<file path="src/rtl/fetch_unit.sv">
// Instruction-fetch stage: owns the PC, issues one word fetch at a time and feeds
// the IF/ID register through an output entry backed by a one-entry skid buffer.
module fetch_unit #(
  parameter logic [31:0] RESET_PC  = 32'h0000_0000,
  parameter logic [31:0] NOP_INSTR = 32'h0000_0013
) (
  input  logic        clk,
  input  logic        rst,
  output logic        imem_req_valid,
  input  logic        imem_req_ready,
  output logic [31:0] imem_req_addr,
  input  logic        imem_rsp_valid,
  input  logic [31:0] imem_rsp_data,
  input  logic        Stall,
  input  logic        redirect_valid,
  input  logic [31:0] redirect_pc,
  output logic [31:0] InstrF,
  output logic [31:0] PCF,
  output logic [31:0] PCPlus4F,
  output logic        fetch_valid
);

  typedef enum logic [1:0] {ST_REQ, ST_WAIT, ST_DRAIN} state_t;

  typedef struct packed {
    logic [31:0] instr;
    logic [31:0] pc;
  } entry_t;

  state_t      state_q, state_d;
  logic [31:0] pc_q, pc_d;
  logic [31:0] tag_q, tag_d;
  logic        out_valid_q, out_valid_d;
  entry_t      out_q, out_d;
  logic        skid_valid_q, skid_valid_d;
  entry_t      skid_q, skid_d;

  logic [31:0] redirect_addr;
  logic        req_fire;
  logic        consume;
  logic        rsp_take;
  entry_t      rsp_entry;

  assign redirect_addr = redirect_pc & ~32'h3;
  assign consume       = out_valid_q && !Stall;
  assign rsp_take      = (state_q == ST_WAIT) && imem_rsp_valid;
  assign rsp_entry     = '{instr: imem_rsp_data, pc: tag_q};

  // A request is only issued when the skid is empty, so every accepted request
  // is guaranteed a landing slot and at most one is ever in flight.
  assign imem_req_valid = !rst && (state_q == ST_REQ) && !skid_valid_q;
  // On a redirect cycle the target itself is put on the bus, so a handshake on
  // that edge is a useful fetch of redirect_pc rather than a stale one.
  assign imem_req_addr  = redirect_valid ? redirect_addr : pc_q;
  assign req_fire       = imem_req_valid && imem_req_ready;

  assign fetch_valid = out_valid_q;
  assign InstrF      = out_valid_q ? out_q.instr : NOP_INSTR;
  assign PCF         = out_q.pc;
  assign PCPlus4F    = out_q.pc + 32'd4;

  // NOTE: every _d signal gets its hold value first so no path leaves it unassigned (no latches).
  always_comb begin
    state_d      = state_q;
    pc_d         = pc_q;
    tag_d        = tag_q;
    out_valid_d  = out_valid_q;
    out_d        = out_q;
    skid_valid_d = skid_valid_q;
    skid_d       = skid_q;

    if (redirect_valid) begin
      out_valid_d  = 1'b0;
      skid_valid_d = 1'b0;
      if (req_fire) begin
        pc_d    = redirect_addr + 32'd4;
        tag_d   = redirect_addr;
        state_d = ST_WAIT;
      end else begin
        pc_d = redirect_addr;
        // A response still owed by memory must be swallowed before refetching.
        if (state_q != ST_REQ && !imem_rsp_valid) state_d = ST_DRAIN;
        else                                      state_d = ST_REQ;
      end
    end else begin
      if (req_fire) begin
        pc_d    = pc_q + 32'd4;
        tag_d   = pc_q;
        state_d = ST_WAIT;
      end
      if (state_q != ST_REQ && imem_rsp_valid) state_d = ST_REQ;

      if (!out_valid_q || consume) begin
        if (skid_valid_q) begin
          out_d        = skid_q;
          out_valid_d  = 1'b1;
          skid_valid_d = rsp_take;
          if (rsp_take) skid_d = rsp_entry;
        end else begin
          out_valid_d = rsp_take;
          if (rsp_take) out_d = rsp_entry;
        end
      end else if (rsp_take) begin
        skid_valid_d = 1'b1;
        skid_d       = rsp_entry;
      end
    end
  end

  // NOTE: state registers use non-blocking assignments so all of them update together at the edge.
  always_ff @(posedge clk or posedge rst) begin
    if (rst) begin
      state_q      <= ST_REQ;
      pc_q         <= RESET_PC;
      tag_q        <= RESET_PC;
      out_valid_q  <= 1'b0;
      out_q        <= '{instr: NOP_INSTR, pc: RESET_PC};
      skid_valid_q <= 1'b0;
      // NOTE: skid payload is reset too; it is tiny and keeps X out of PCF paths.
      skid_q       <= '{instr: NOP_INSTR, pc: RESET_PC};
    end else begin
      state_q      <= state_d;
      pc_q         <= pc_d;
      tag_q        <= tag_d;
      out_valid_q  <= out_valid_d;
      out_q        <= out_d;
      skid_valid_q <= skid_valid_d;
      skid_q       <= skid_d;
    end
  end

endmodule

</file>
<file path="config.mk">
export PLATFORM = ihp-sg13g2
export DESIGN_NAME = fetch_unit
export DESIGN_NICKNAME = d
export VERILOG_FILES = /design/src/rtl/fetch_unit.sv
export SDC_FILE = /design/constraint.sdc
export NUM_CORES = 1
export LEC_CHECK = 0
export BUFFER_PORTS_ARGS = -buffer_cell sg13g2_buf_2
export CAP_MARGIN = 10
export CORE_MARGIN = 20
export CORE_UTILIZATION = 45
export DETAILED_ROUTE_END_ITERATION = 12
export GPL_ROUTABILITY_DRIVEN = 0
export HOLD_SLACK_MARGIN = 0.15
export PLACE_DENSITY = 0.7
export SYNTH_ARGS = -nofsm -noshare
export SYNTH_HDL_FRONTEND = slang
export SYNTH_SLANG_ARGS = --single-unit
</file>
<file path="constraint.sdc">
create_clock -name clk -period 3.8 [get_ports clk]
set_clock_uncertainty 0.15 [all_clocks]
set_input_delay 0.57 -clock clk [delete_from_list [all_inputs] [get_ports clk]]
set_output_delay 0.57 -clock clk [all_outputs]
set_load 0.01 [all_outputs]
</file>
After elaboration in Yosys (flattened, before gate mapping)
Index checks and enable logic that the tools add are counted.
{ "totals": {"reg_bits": 196, "latchBits": 0, "ramBits": 0, "mem_bits_ro": 0, "inputBits": 70, "wordCells": 62, "memories": 0} }
{ "op_classes": {"addsub": 3, "mul": 0, "div": 0, "magnitude_cmp": 0, "n_eq_ne": 2, "shifts": 0, "n_mux": 25, "n_bitwise": 1, "reduce_logical": 22} }
{ "ops": {"columns": ["operator", "n"], "rows": [
  ["$mux 64", 5],
  ["$mux 32", 8],
  ["$add 32x3->32 const B", 3],
  ["$mux 2", 5],
  ["$reduce_bool 2->1", 4],
  ["$logic_and 1x1->1", 7],
  ["$mux 1", 7],
  ["$reduce_bool 3->1", 2],
  ["$logic_not 1->1", 5],
  ["$reduce_and 3->1", 1],
  ["$eq 2x1->1 const B", 1],
  ["$logic_not 2->1", 1],
  ["$ne 2x2->1 const B", 1],
  ["$reduce_and 2->1", 1],
  ["$logic_or 1x1->1", 1],
  ["$not 1->1", 1]
]} }

Longest topological paths before layout
Gate-level depths: netlist of run 1.
{ "depth": {"word_depth": 7, "ltp_mapped": 10, "ltp_nobuf": 6} }

Worst setup path after synthesis of run 1
Ideal clock, no wire load.
{ "synth_timing": {"path_kind": "flip-flop to output port", "start": "register out_q, in the netlist PCF[3]", "end": "output port PCPlus4F[20]", "arrival_time_ns": 1.231, "required_ns": 3.080, "setup_slack_ns": 1.849, "stages_incl_launch_ff": 8, "cell_sequence": "dfrbpq_1 -> nand4_1 -> nor4_2 -> and4_1 -> buf_8 -> buf_16 -> nand3_1 -> xnor2_1"} }
{ "synth_via": {"elab_chain_len": 1} }
{ "synth_lines": {"columns": ["element", "line", "rtl"], "rows": [
  ["from (decl)", "34", "entry_t out_q, out_d;"],
  ["from (signal assigned)", "117", "out_q <= '{instr: NOP_INSTR, pc: RESET_PC};"],
  ["from (signal assigned)", "126", "out_q <= out_d;"],
  ["$add 32x3->32", "60", "assign PCPlus4F = out_q.pc + 32'd4;"],
  ["to (decl)", "19", "output logic [31:0] PCPlus4F,"]
]} }
No other way between the ends.

Final worst setup path of run 1
{ "layout_timing": {"start": "register out_q, in the netlist PCF[3]", "end": "output port PCPlus4F[31]"} }
The elaborated chain is that of the path after synthesis.

==> summary.md, run 1 <==
| Metric | Value |
|---|---|
| Status | finished, violations left |
| Violated checks | max-fanout violations |
| Fillers | between 2k and 2.5k |
| Max Clk Rate | between 300 and 400 MHz |
| Synth top area share | roughly 50% |
| Worst skew pair latency | about 0.38 ns |
| Worst Setup Path Type | reg2out |
| CP endpoint kind | output pin |
| Fin crit share | 74.63% |
| Max Transition Viols Final | 0 |
| CTS resizes | 0 |
| Final min period | 2.836 ns |
| Maximum vdd drop | 0.005937 V |
| Overflow after GRT | 0 |
| Mapped Area | 18,660 sq um |
| Finished Layout Cells | 1,299 |
| CTS tree | built |
| Final setup fails | 0 |
| Simple-Gate Fraction of Synth Area | roughly 18% |
| Metal3 wire length | between 15,000 and 20,000 um |
| Post-route cell area | approximately 22,000 sq um |
| Post-synthesis compound-gate area fraction | under 10% |
| Max cap viols | 0 |
| Transition time at the pin with the least slew margin | roughly 0.60 ns |
| Row cnt | 53 |
| Synth Instances | ~1.0k |
| Register area share after synthesis | around half |
| H-tree depth | 5 |
| Final hold violation count | 0 |
| CTS Sinks | 191 |
| CP required | just over 3 ns |
| Port buffer count | 195 |
| Hold WS | ~0.15 ns |
| #FFs+latches synth | around 190 |
| Worst Setup Start Kind | flip-flop |
| Relative slew slack | between 70% and 80% |
| Largest family of logic cells by synthesized area | simple AND/OR/NAND/NOR gates |
| Die width | ~240 um |
| Syn_area_per_cell | roughly 18 sq um |
| WL/cell | around 29 um |
| Drt total wl | approximately 38,000 um |
| # nets final | between 1k and 1.5k |
| Crit path max fanout | 6 |
| First-pass GRT wire length | 57,860 um |
| Root Buffer | buf_8 |
| Largest net degree at the start of global routing | 17 |
| Hold Path Class | reg2reg |
| # DRC | 0 |
| Hold buffers post-CTS | 2 |
| Share of layout cells above drive strength 1 | 20.02% |
| # diodes | 0 |
| Clock transition at path regs | approximately 0.03 ns |
| Number of synthesis warnings | 1 |
| DR vias | roughly 8k |
| Area share of xor/xnor cells in the synthesized design | under 10% |
| Drt first-iter violations | roughly 370 |
| Starting Density | between 40% and 50% |
| Total power | approximately 6300 uW |
| Die Span Y | about 240 um |
| Synth top cells by count | dfrbpq_1, mux2_1, a21oi_1, and2_1, buf_1 |
| Most common cell in the netlist | dfrbpq_1 |
| Tot GR Track Use | between 8 and 9% |
| Setup TNS | 0 ns |
| Die area | 59,350 sq um |
| Power density over the cells | 286.7 nW/um^2 |
| Leakage power figure | approximately 1.3 uW |
| Detailed Routing Iterations Pass 1 | 4 |
| DP Cell Count | about 1.2k |
| I/O pins | 200 |
| Post-synth top area cell | dfrbpq_1 |
| Reg2Reg Setup Slack | between 1.5 and 2 ns |
| Max clock buf depth | 3 |
| Post-CTS Setup Inserts | 0 |
| Post-Place Cell Area | between 20,000 and 25,000 sq um |
| Wl on Metal2 | 19,020 um |
| Vias in the first global route | roughly 8.6k |
| WL Metal4 | about 300 um |
| P&R area growth vs syn | 17.31% |
| Core area | a little over 40,000 sq um |
| Crit path DAT | 2.12 ns |
| CTS buffer count | 49 |
| Yosys cell types | 33 |
| Antenna Nets Post-Route | 0 |
| Post-detail-place hpwl | about 30,000 um |
| Multiplexer area fraction after synthesis | about an eighth |
| # Taps | 0 |
| Via density | around 6.1 |
| Antenna violations before repair | 0 |
| Max-fanout violation count | 1 |
| Synth top area cells | dfrbpq_1, mux2_1, a21oi_1, and2_1, buf_1 |
| Unrepaired setup endpoints after global routing | false |
| Primary FF master, synth | dfrbpq_1 |
routing by layer:
metal | share of wire, % | vias to the layer above | GRT usage (%)
Metal4 | 0.81 | 13 | 0
Metal3 | 48 | 93 | 14.61
Metal1 | - | 4202 | -
Metal5 | 0.21 | - | 0
Metal2 | 51 | 3669 | 19.29
cells by family after synthesis:
kind of cell / after synthesis
buffers and inverters: 136
other: 1
AND/OR/NAND/NOR: 360
multiplexers: 135
flip-flops: 191
AO/OA/AOI/OAI: 154
XOR/XNOR: 72
per-stage QoR:
step           worst slack, ns  util (%)
2_1_floorplan            1.226         -
3_3_place_gp             1.318     50.01
3_5_place_dp             1.300     50.01
4_1_cts                 0.9007     53.80
5_1_grt                 0.7588     53.80
6_report                0.9640     53.80
registers in the layout, indices dropped and copies added (netlist names):
register	count
skid_q	63
fetch_valid	1
skid_valid_q	1
state_q	2
PCF	31
tag_q	31
pc_q	30
out_q	32
layout make-up:
cell class                      instances  area, sq um  area share, %
Clock buffer                           49         1504          6.873
Inverter                               26        156.0         0.7130
Timing Repair Buffer                  309         2624          11.99
Multi-Input combinational cell        721         8225          37.58
Clock inverter                          1        5.443        0.02487
Sequential cell                       191         9357          42.75
Tie cell                                2        14.52        0.06632
power by group:
part           total [uW]  switching, uW  internal [uW]
combinational         910            446            464
clock                1870            616           1250
sequential           3500            253           3250
cell usage in the layout, fill, tap and decap left out, types with 3 or more instances in the layout:
cell type	instances
a21oi_1	130
inv_1	25
nor3_1	16
nand3_1	26
buf_1	107
dfrbpq_1	191
and4_1	9
and2_1	101
nand4_1	26
nor2_1	76
buf_2	200
buf_16	16
nand2_1	54
a21o_1	3
and3_1	9
buf_8	33
mux2_1	135
or2_1	5
nor4_2	6
o21ai_1	21
xor2_1	27
xnor2_1	45
nand2b_1	6
nor4_1	11
or4_1	8
worst paths after layout:
kind / endpoint / from / cells after the start
worst max register to register: pc_q[29] / state_q[0] / 7
worst min register to register: out_q[36] / out_q[36] / 2
min in group asynchronous: pc_q[8] / rst / 2
worst max-delay path: PCPlus4F[31] / PCF[3] / 6
worst min-delay path: out_q[36] / out_q[36] / 2
max in group asynchronous: out_q[56] / rst / 6
critical path, cell delays in order (launching register included):
cell,delay (ns)
dfrbpq_1,0.25
nand4_1,0.29
nor3_1,0.30
nand4_1,0.45
nor4_2,0.21
xor2_1,0.15
buf_2,0.10
Power figures use the tool's default switching activity.
==> run 2: changes to the inputs <==
- clock period: 3.8 -> 2.4 ns (I/O delays scaled with it)
==> run 2 against run 1 <==
The flow still finishes with violations (max-fanout violations). Sequential share of layout area down 2.5 points. Critical path depth up 4. Final cell count up 7.2%. Die area unchanged. Sequential power up 58%. Count of clock-buffer cells in the layout unchanged. Design area up 6.2%. Combinational power up 75%. Highest routed layer is now Metal4.
==> summary.md, run 2 (synthesized netlist as in run 1, its figures left out) <==
| Metric | Value |
|---|---|
| Tot GR Track Use | 8.762% (was 8.367%) |
| Final min period | 2.339 ns |
| Transition time at the pin with the least slew margin | 0.4038 ns (was 0.6049 ns) |
| Worst Setup Path Type | in2reg (was reg2out) |
| Port buffer count | 195 (unchanged) |
| Worst Setup Start Kind | primary input (was flip-flop) |
| Status | finished, violations left (unchanged) |
| Post-detail-place hpwl | 30,560 um (was 30,100 um) |
| Top flop regs | skid_q (63), out_q (32) (unchanged) |
| Worst skew pair latency | 0.37 ns (was 0.38 ns) |
| WL/cell | 28.47 um (was 28.93 um) |
| # diodes | 0 (unchanged) |
| Final setup fails | 0 (unchanged) |
| Die Span Y | 243.6 um (unchanged) |
| Max cap viols | 0 (unchanged) |
| Slowest cell delay on critical path | 0.41 ns (was 0.45 ns) |
| Setup TNS | 0 ns (unchanged) |
| Power density over the cells | 432.8 nW/um^2 (was 286.7 nW/um^2) |
| CTS tree | built (unchanged) |
| CP endpoint kind | flip-flop (was output pin) |
| Max-fanout violation count | 1 (unchanged) |
| Fillers | 2,124 (was 2,254) |
| CP required | 2.51 ns (was 3.08 ns) |
| Crit path DAT | 2.44 ns (was 2.12 ns) |
| Total power | 10,060 uW (was 6275 uW) |
| Overflow after GRT | 0 (unchanged) |
| Crit path max fanout | 4 (was 6) |
| Row cnt | 53 (unchanged) |
| Starting Density | 45.86% (unchanged) |
| Share of layout cells above drive strength 1 | 19.76% (was 20.02%) |
| Slowest CP cell | dlygate4sd3_1 (was nand4_1) |
| CP Cell Sequence | dlygate4sd3_1 > buf_2 > nand4_1 > nor4_2 > buf_2 > nand2_2 > nor4_1 > dlygate4sd3_1 > nand3b_1 > dlygate4sd3_1 (was nand4_1 > nor3_1 > nand4_1 > nor4_2 > xor2_1 > buf_2) |
| Detailed Routing Iterations Pass 1 | 4 (unchanged) |
| DR vias | 8,304 (was 7,977) |
| Hold WS | 0.1504 ns (was 0.1499 ns) |
| Max reg flops | 63 (unchanged) |
| Hold Path Class | reg2reg (unchanged) |
| # DRC | 0 (unchanged) |
| CTS Sinks | 191 (unchanged) |
| Vias in the first global route | 8,740 (was 8,599) |
| Biggest register | skid_q (unchanged) |
| Finished Layout Cells | 1,392 (was 1,299) |
| Fin crit share | 97.44% |
| Die width | 243.6 um (unchanged) |
| # nets final | 1,463 (was 1,370) |
| Max clock buf depth | 3 (unchanged) |
| Via density | 5.966 (was 6.141) |
| Crit path top cell by count | dlygate4sd3_1 (was nand4_1) |
| Drt total wl | 39,630 um (was 37,580 um) |
| Unrepaired setup endpoints after global routing | true (was false) |
| CTS buffer count | 49 (unchanged) |
| Commonest cells after routing, fill and taps aside | buf_2, dfrbpq_1, mux2_1 (unchanged) |
| Antenna Nets Post-Route | 0 (unchanged) |
| Relative slew slack | 83.90% (was 75.88%) |
| H-tree depth | 5 (unchanged) |
| Max Transition Viols Final | 0 (unchanged) |
| DP Cell Count | 1,254 (was 1,247) |
| I/O pins | 200 (unchanged) |
| Clock transition at path regs | 0.03 ns (about the same) |
| Antenna violations before repair | 0 (unchanged) |
| Final core occ | 57.16% (was 53.80%) |
| Drt first-iter violations | 359 (was 374) |
| # Taps | 0 (unchanged) |
| Violated checks | max-fanout violations (unchanged) |
| Core area | 40,680 sq um (unchanged) |
| Final hold violation count | 0 (unchanged) |
| Maximum vdd drop | 0.007242 V (was 0.005937 V) |
| Commonest non-fill, non-tap cell in the layout | buf_2 (unchanged) |
| Leakage power figure | 1.263 uW (was 1.306 uW) |
| First-pass GRT wire length | 60,490 um (was 57,860 um) |
| Max Clk Rate | around 430 MHz |
| Root Buffer | buf_8 (unchanged) |
| P&R area growth vs syn | 24.63% (was 17.31%) |
| Largest net degree at the start of global routing | 17 (unchanged) |
| Die area | 59,350 sq um (unchanged) |
==> run 2: changes by cell type in the layout (fill, tap and decap cells not counted) <==
cell	delta
dfrbpq_1	-7
nor3_2	+2
buf_1	+19
dfrbpq_2	+7
buf_8	+1
nor3_1	-2
and4_2	+1
buf_2	+2
buf_4	+2
and4_1	-1
dlygate4sd3_1	+69
==> run 2: path summary, 6_finish.rpt <==
path,slack [ns],cells after the start,from,end
min in group asynchronous,0.28,3,rst,fetch_valid
max in group asynchronous,1.25,5,rst,pc_q[26]
hold reg to reg,0.15,2,out_q[35],out_q[35]
setup reg to reg,0.13,8,skid_valid_q,pc_q[29]
setup / recovery,0.06,10,redirect_pc[4],pc_q[29]
hold / removal,0.15,2,out_q[35],out_q[35]
==> run 2: where the power goes <==
group          switching [uW]  internal (uW)  total [uW]
Sequential                375           5150        5520
Clock                     970           1980        2950
Combinational             770            821        1590
==> run 2: worst max-delay path: cells and delay by family <==
kind	cells	cell delay (ns)
simple gates	5	0.71
buf+inv	5	1.37
==> run 2: layer usage <==
layer   part of all wire [%]  up-vias  routed length [um]  track usage [%]
Metal1                     -     4388                   -                -
Metal3                    47      141               18600            14.73
Metal5                     0        -                   0                0
Metal2                    51     3775               20380            20.83
Metal4                   1.6        0                 649           0.1040
==> run 2: area by class of cell <==
type                       count  area, sq um  area share (%)
clock inverter                 1        5.443         0.02341
clock buffer                  49         1504           6.470
inverter                      26        156.0          0.6711
tie                            2        14.52         0.06243
sequential                   191         9370           40.30
timing repair buffer         402         3959           17.03
multi-input combinational    721         8241           35.45
==> run 2: per-stage QoR <==
| step | setup slack [ns] | area, sq um |
|---|---|---|
| 2_1_floorplan | 0.03579 | 18660 |
| 4_1_cts | 0.003972 | 23120 |
| 5_1_grt | -0.03254 | 23250 |
| 3_5_place_dp | 0.2578 | 20420 |
| 6_report | 0.06136 | 23250 |
| 3_3_place_gp | 0.3042 | 20420 |
==> run 2: what timing repair did <==
action / in CTS / in global routing
hold endpoints to repair: 94 / 0
hold buffers: 71 / 0
setup endpoints to repair: 10 / 12
setup buffers: 3 / 14
pin swaps: 1 / 7
gates cloned: 0 / 0
resized for setup: 2 / 12
==> run 3: changes to the inputs <==
- CELL_PAD_IN_SITES_DETAIL_PLACEMENT: default -> 0
- CELL_PAD_IN_SITES_GLOBAL_PLACEMENT: default -> 1
- CORE_UTILIZATION: 45 -> 41
- PLACE_DENSITY: 0.7 -> default
- PLACE_DENSITY_LB_ADDON: default -> 0.1
==> run 3 against run 2 <==
Maximum frequency is 1.5% higher. Global-route usage is 0.60 points lower. Sequential share of layout area is 0.21 points higher. Largest power group unchanged. Count of clock-buffer cells in the layout stayed put. Utilization is 5.0 points lower. Combinational power is 4% lower. Design area is 0.57% lower. Critical path depth is 1 lower. The run still ends with max-fanout violations unresolved. Die area is 8.1% higher. Flip-flop and latch count stayed put. Final cell count is 0.86% lower. Clock power hardly changed.
==> summary.md, run 3 (synthesized netlist as in run 1, its figures left out) <==
| Metric | Value |
|---|---|
| Status | finished, violations left (unchanged) |
| Violated checks | max-fanout violations (unchanged) |
| Max clock buf depth | 3 (unchanged) |
| Hold Path Class | reg2reg (unchanged) |
| CP required | 2.50 ns (was 2.51 ns) |
| CTS buffer count | 49 (unchanged) |
| Clock transition at path regs | 0.03 ns (about the same) |
| Reg2Reg Setup Slack | 0.19 ns (was 0.13 ns) |
| WL/cell | 29.03 um (was 28.47 um) |
| Detailed Routing Iterations Pass 1 | 4 (unchanged) |
| Final setup fails | 0 (unchanged) |
| DR vias | 8,053 (was 8,304) |
| Biggest register | skid_q (unchanged) |
| Hold-critical path depth | 2 (unchanged) |
| WL Metal4 | 352 um (was 649 um) |
| Drt first-iter violations | 208 (was 359) |
| Unrepaired setup endpoints after global routing | true (unchanged) |
| Post-detail-place hpwl | 31,730 um (was 30,560 um) |
| Commonest non-fill, non-tap cell in the layout | buf_2 (unchanged) |
| Starting Density | 42.10% (was 45.86%) |
| CTS tree | built (unchanged) |
| Max Clk Rate | 433.8 MHz (was 427.6 MHz) |
| Transition time at the pin with the least slew margin | 0.4048 ns (was 0.4038 ns) |
| Final min period | 2.305 ns (was 2.339 ns) |
| Antenna violations before repair | 0 (unchanged) |
| Commonest cells after routing, fill and taps aside | buf_2, dfrbpq_1, mux2_1 (unchanged) |
| # nets final | 1,451 (was 1,463) |
| Top flop regs | skid_q (63), out_q (32) (unchanged) |
| Core area | 44,310 sq um (was 40,680 sq um) |
| Drt total wl | 40,060 um (was 39,630 um) |
| Maximum vdd drop | 0.005433 V (was 0.007242 V) |
| Port buffer count | 195 (unchanged) |
| Die Span Y | 253.3 um (was 243.6 um) |
| Metal3 wire length | 19,360 um (was 18,600 um) |
| Max Transition Viols Final | 0 (unchanged) |
| Worst Setup Path Type | in2reg (unchanged) |
| Relative slew slack | 83.86% (was 83.90%) |
| Tot GR Track Use | 8.165% (was 8.762%) |
| Final hold violation count | 0 (unchanged) |
| Max reg flops | 63 (unchanged) |
| Fin crit share | 96.05% (was 97.44%) |
| H-tree depth | 5 (unchanged) |
| Max cap viols | 0 (unchanged) |
| # DRC | 0 (unchanged) |
| Root Buffer | buf_8 (unchanged) |
| CP endpoint kind | flip-flop (unchanged) |
| I/O pins | 200 (unchanged) |
| Worst r2r src | skid_valid_q (unchanged) |
| Share of layout cells above drive strength 1 | 19.71% (was 19.76%) |
| Via density | 5.836 (was 5.966) |
| Hold EP | out_q[52] (was out_q[35]) |
| Vias in the first global route | 8,853 (was 8,740) |
| Power density over the cells | 433.1 nW/um^2 (was 432.8 nW/um^2) |
| P&R area growth vs syn | 23.92% (was 24.63%) |
| # Taps | 0 (unchanged) |
| Leakage power figure | 1.474 uW (was 1.263 uW) |
| R2R cell count | 7 (was 8) |
| Total power | 10,010 uW (was 10,060 uW) |
| # diodes | 0 (unchanged) |
| Largest net degree at the start of global routing | 17 (unchanged) |
| Max Used Layer | Metal4 (unchanged) |
| Crit path DAT | 2.41 ns (was 2.44 ns) |
| Crit path max fanout | 7 (was 4) |
| Worst skew pair latency | 0.37 ns (about the same) |
| Die area | 64,170 sq um (was 59,350 sq um) |
| Overflow after GRT | 0 (unchanged) |
| CTS Sinks | 191 (unchanged) |
| Worst R2R End | pc_q[29] (unchanged) |
| Wl on Metal2 | 20,350 um (was 20,380 um) |
| Worst Setup Start Kind | primary input (unchanged) |
| First-pass GRT wire length | 61,350 um (was 60,490 um) |
| Hold WS | 0.1499 ns (was 0.1504 ns) |
| Antenna Nets Post-Route | 0 (unchanged) |
| Row cnt | 55 (was 53) |
| Die width | 253.3 um (was 243.6 um) |
| Hold path start | out_q[52] (was out_q[35]) |
| Max-fanout violation count | 1 (unchanged) |
run 3: layout make-up:
class | count | area [sq um]
Timing Repair Buffer | 390 | 3839
Sequential cell | 191 | 9364
Inverter | 26 | 156.0
Fill cell | 2510 | 21190
Tie cell | 2 | 14.52
Multi-Input combinational cell | 721 | 8234
Clock buffer | 49 | 1504
Clock inverter | 1 | 5.443
run 3: worst max path at each step:
stage	from	end	slack, ns	cells after the start
3_3_place_gp	PCF[3]	PCPlus4F[20]	0.27	7
5_1_grt	PCF[5]	PCPlus4F[27]	-0.02	8
6_report	redirect_pc[16]	pc_q[27]	0.09	9
3_5_place_dp	PCF[3]	PCPlus4F[20]	0.27	7
4_1_cts	PCF[6]	PCPlus4F[31]	0.01	8
2_1_floorplan	rst	PCF[10]	0.04	1
run 3: repair_timing:
item / 4_1_cts / 5_1_grt
gates resized for setup: 1 / 6
pin swaps: 2 / 1
hold buffers: 67 / 0
endpoints found under the setup margin: 11 / 8
hold endpoints to repair: 94 / 0
setup buffers: 2 / 1
run 3: critical path, stage by stage:
cell	delay, ns
dlygate4sd3_1	0.34
buf_2	0.09
nand4_1	0.32
nor3_1	0.35
nand3_1	0.16
buf_1	0.17
or4_1	0.21
nand3_1	0.04
dlygate4sd3_1	0.36
run 3: metal layers:
metal	up-vias	track usage, %
Metal2	3635	18.83
Metal4	0	0
Metal5	-	0
Metal3	51	14.26
Metal1	4367	-
run 3: per-stage QoR:
stage,TNS (ns),cell area (sq um),worst slack [ns],util [%],std cells
global route,-0.03353,23120,-0.01521,52.17,1380
floorplan,0,18660,0.03579,-,1050
global placement,0,20460,0.2735,46.17,1260
finish,0,23120,0.09491,52.17,1380
detailed placement,0,20460,0.2748,46.17,1260
CTS,0,23090,0.01276,52.11,1379
run 3: power breakdown:
part,switching (uW),internal (uW)
Combinational,724,804
Clock,971,1980
Sequential,389,5140
Total,2080,7930
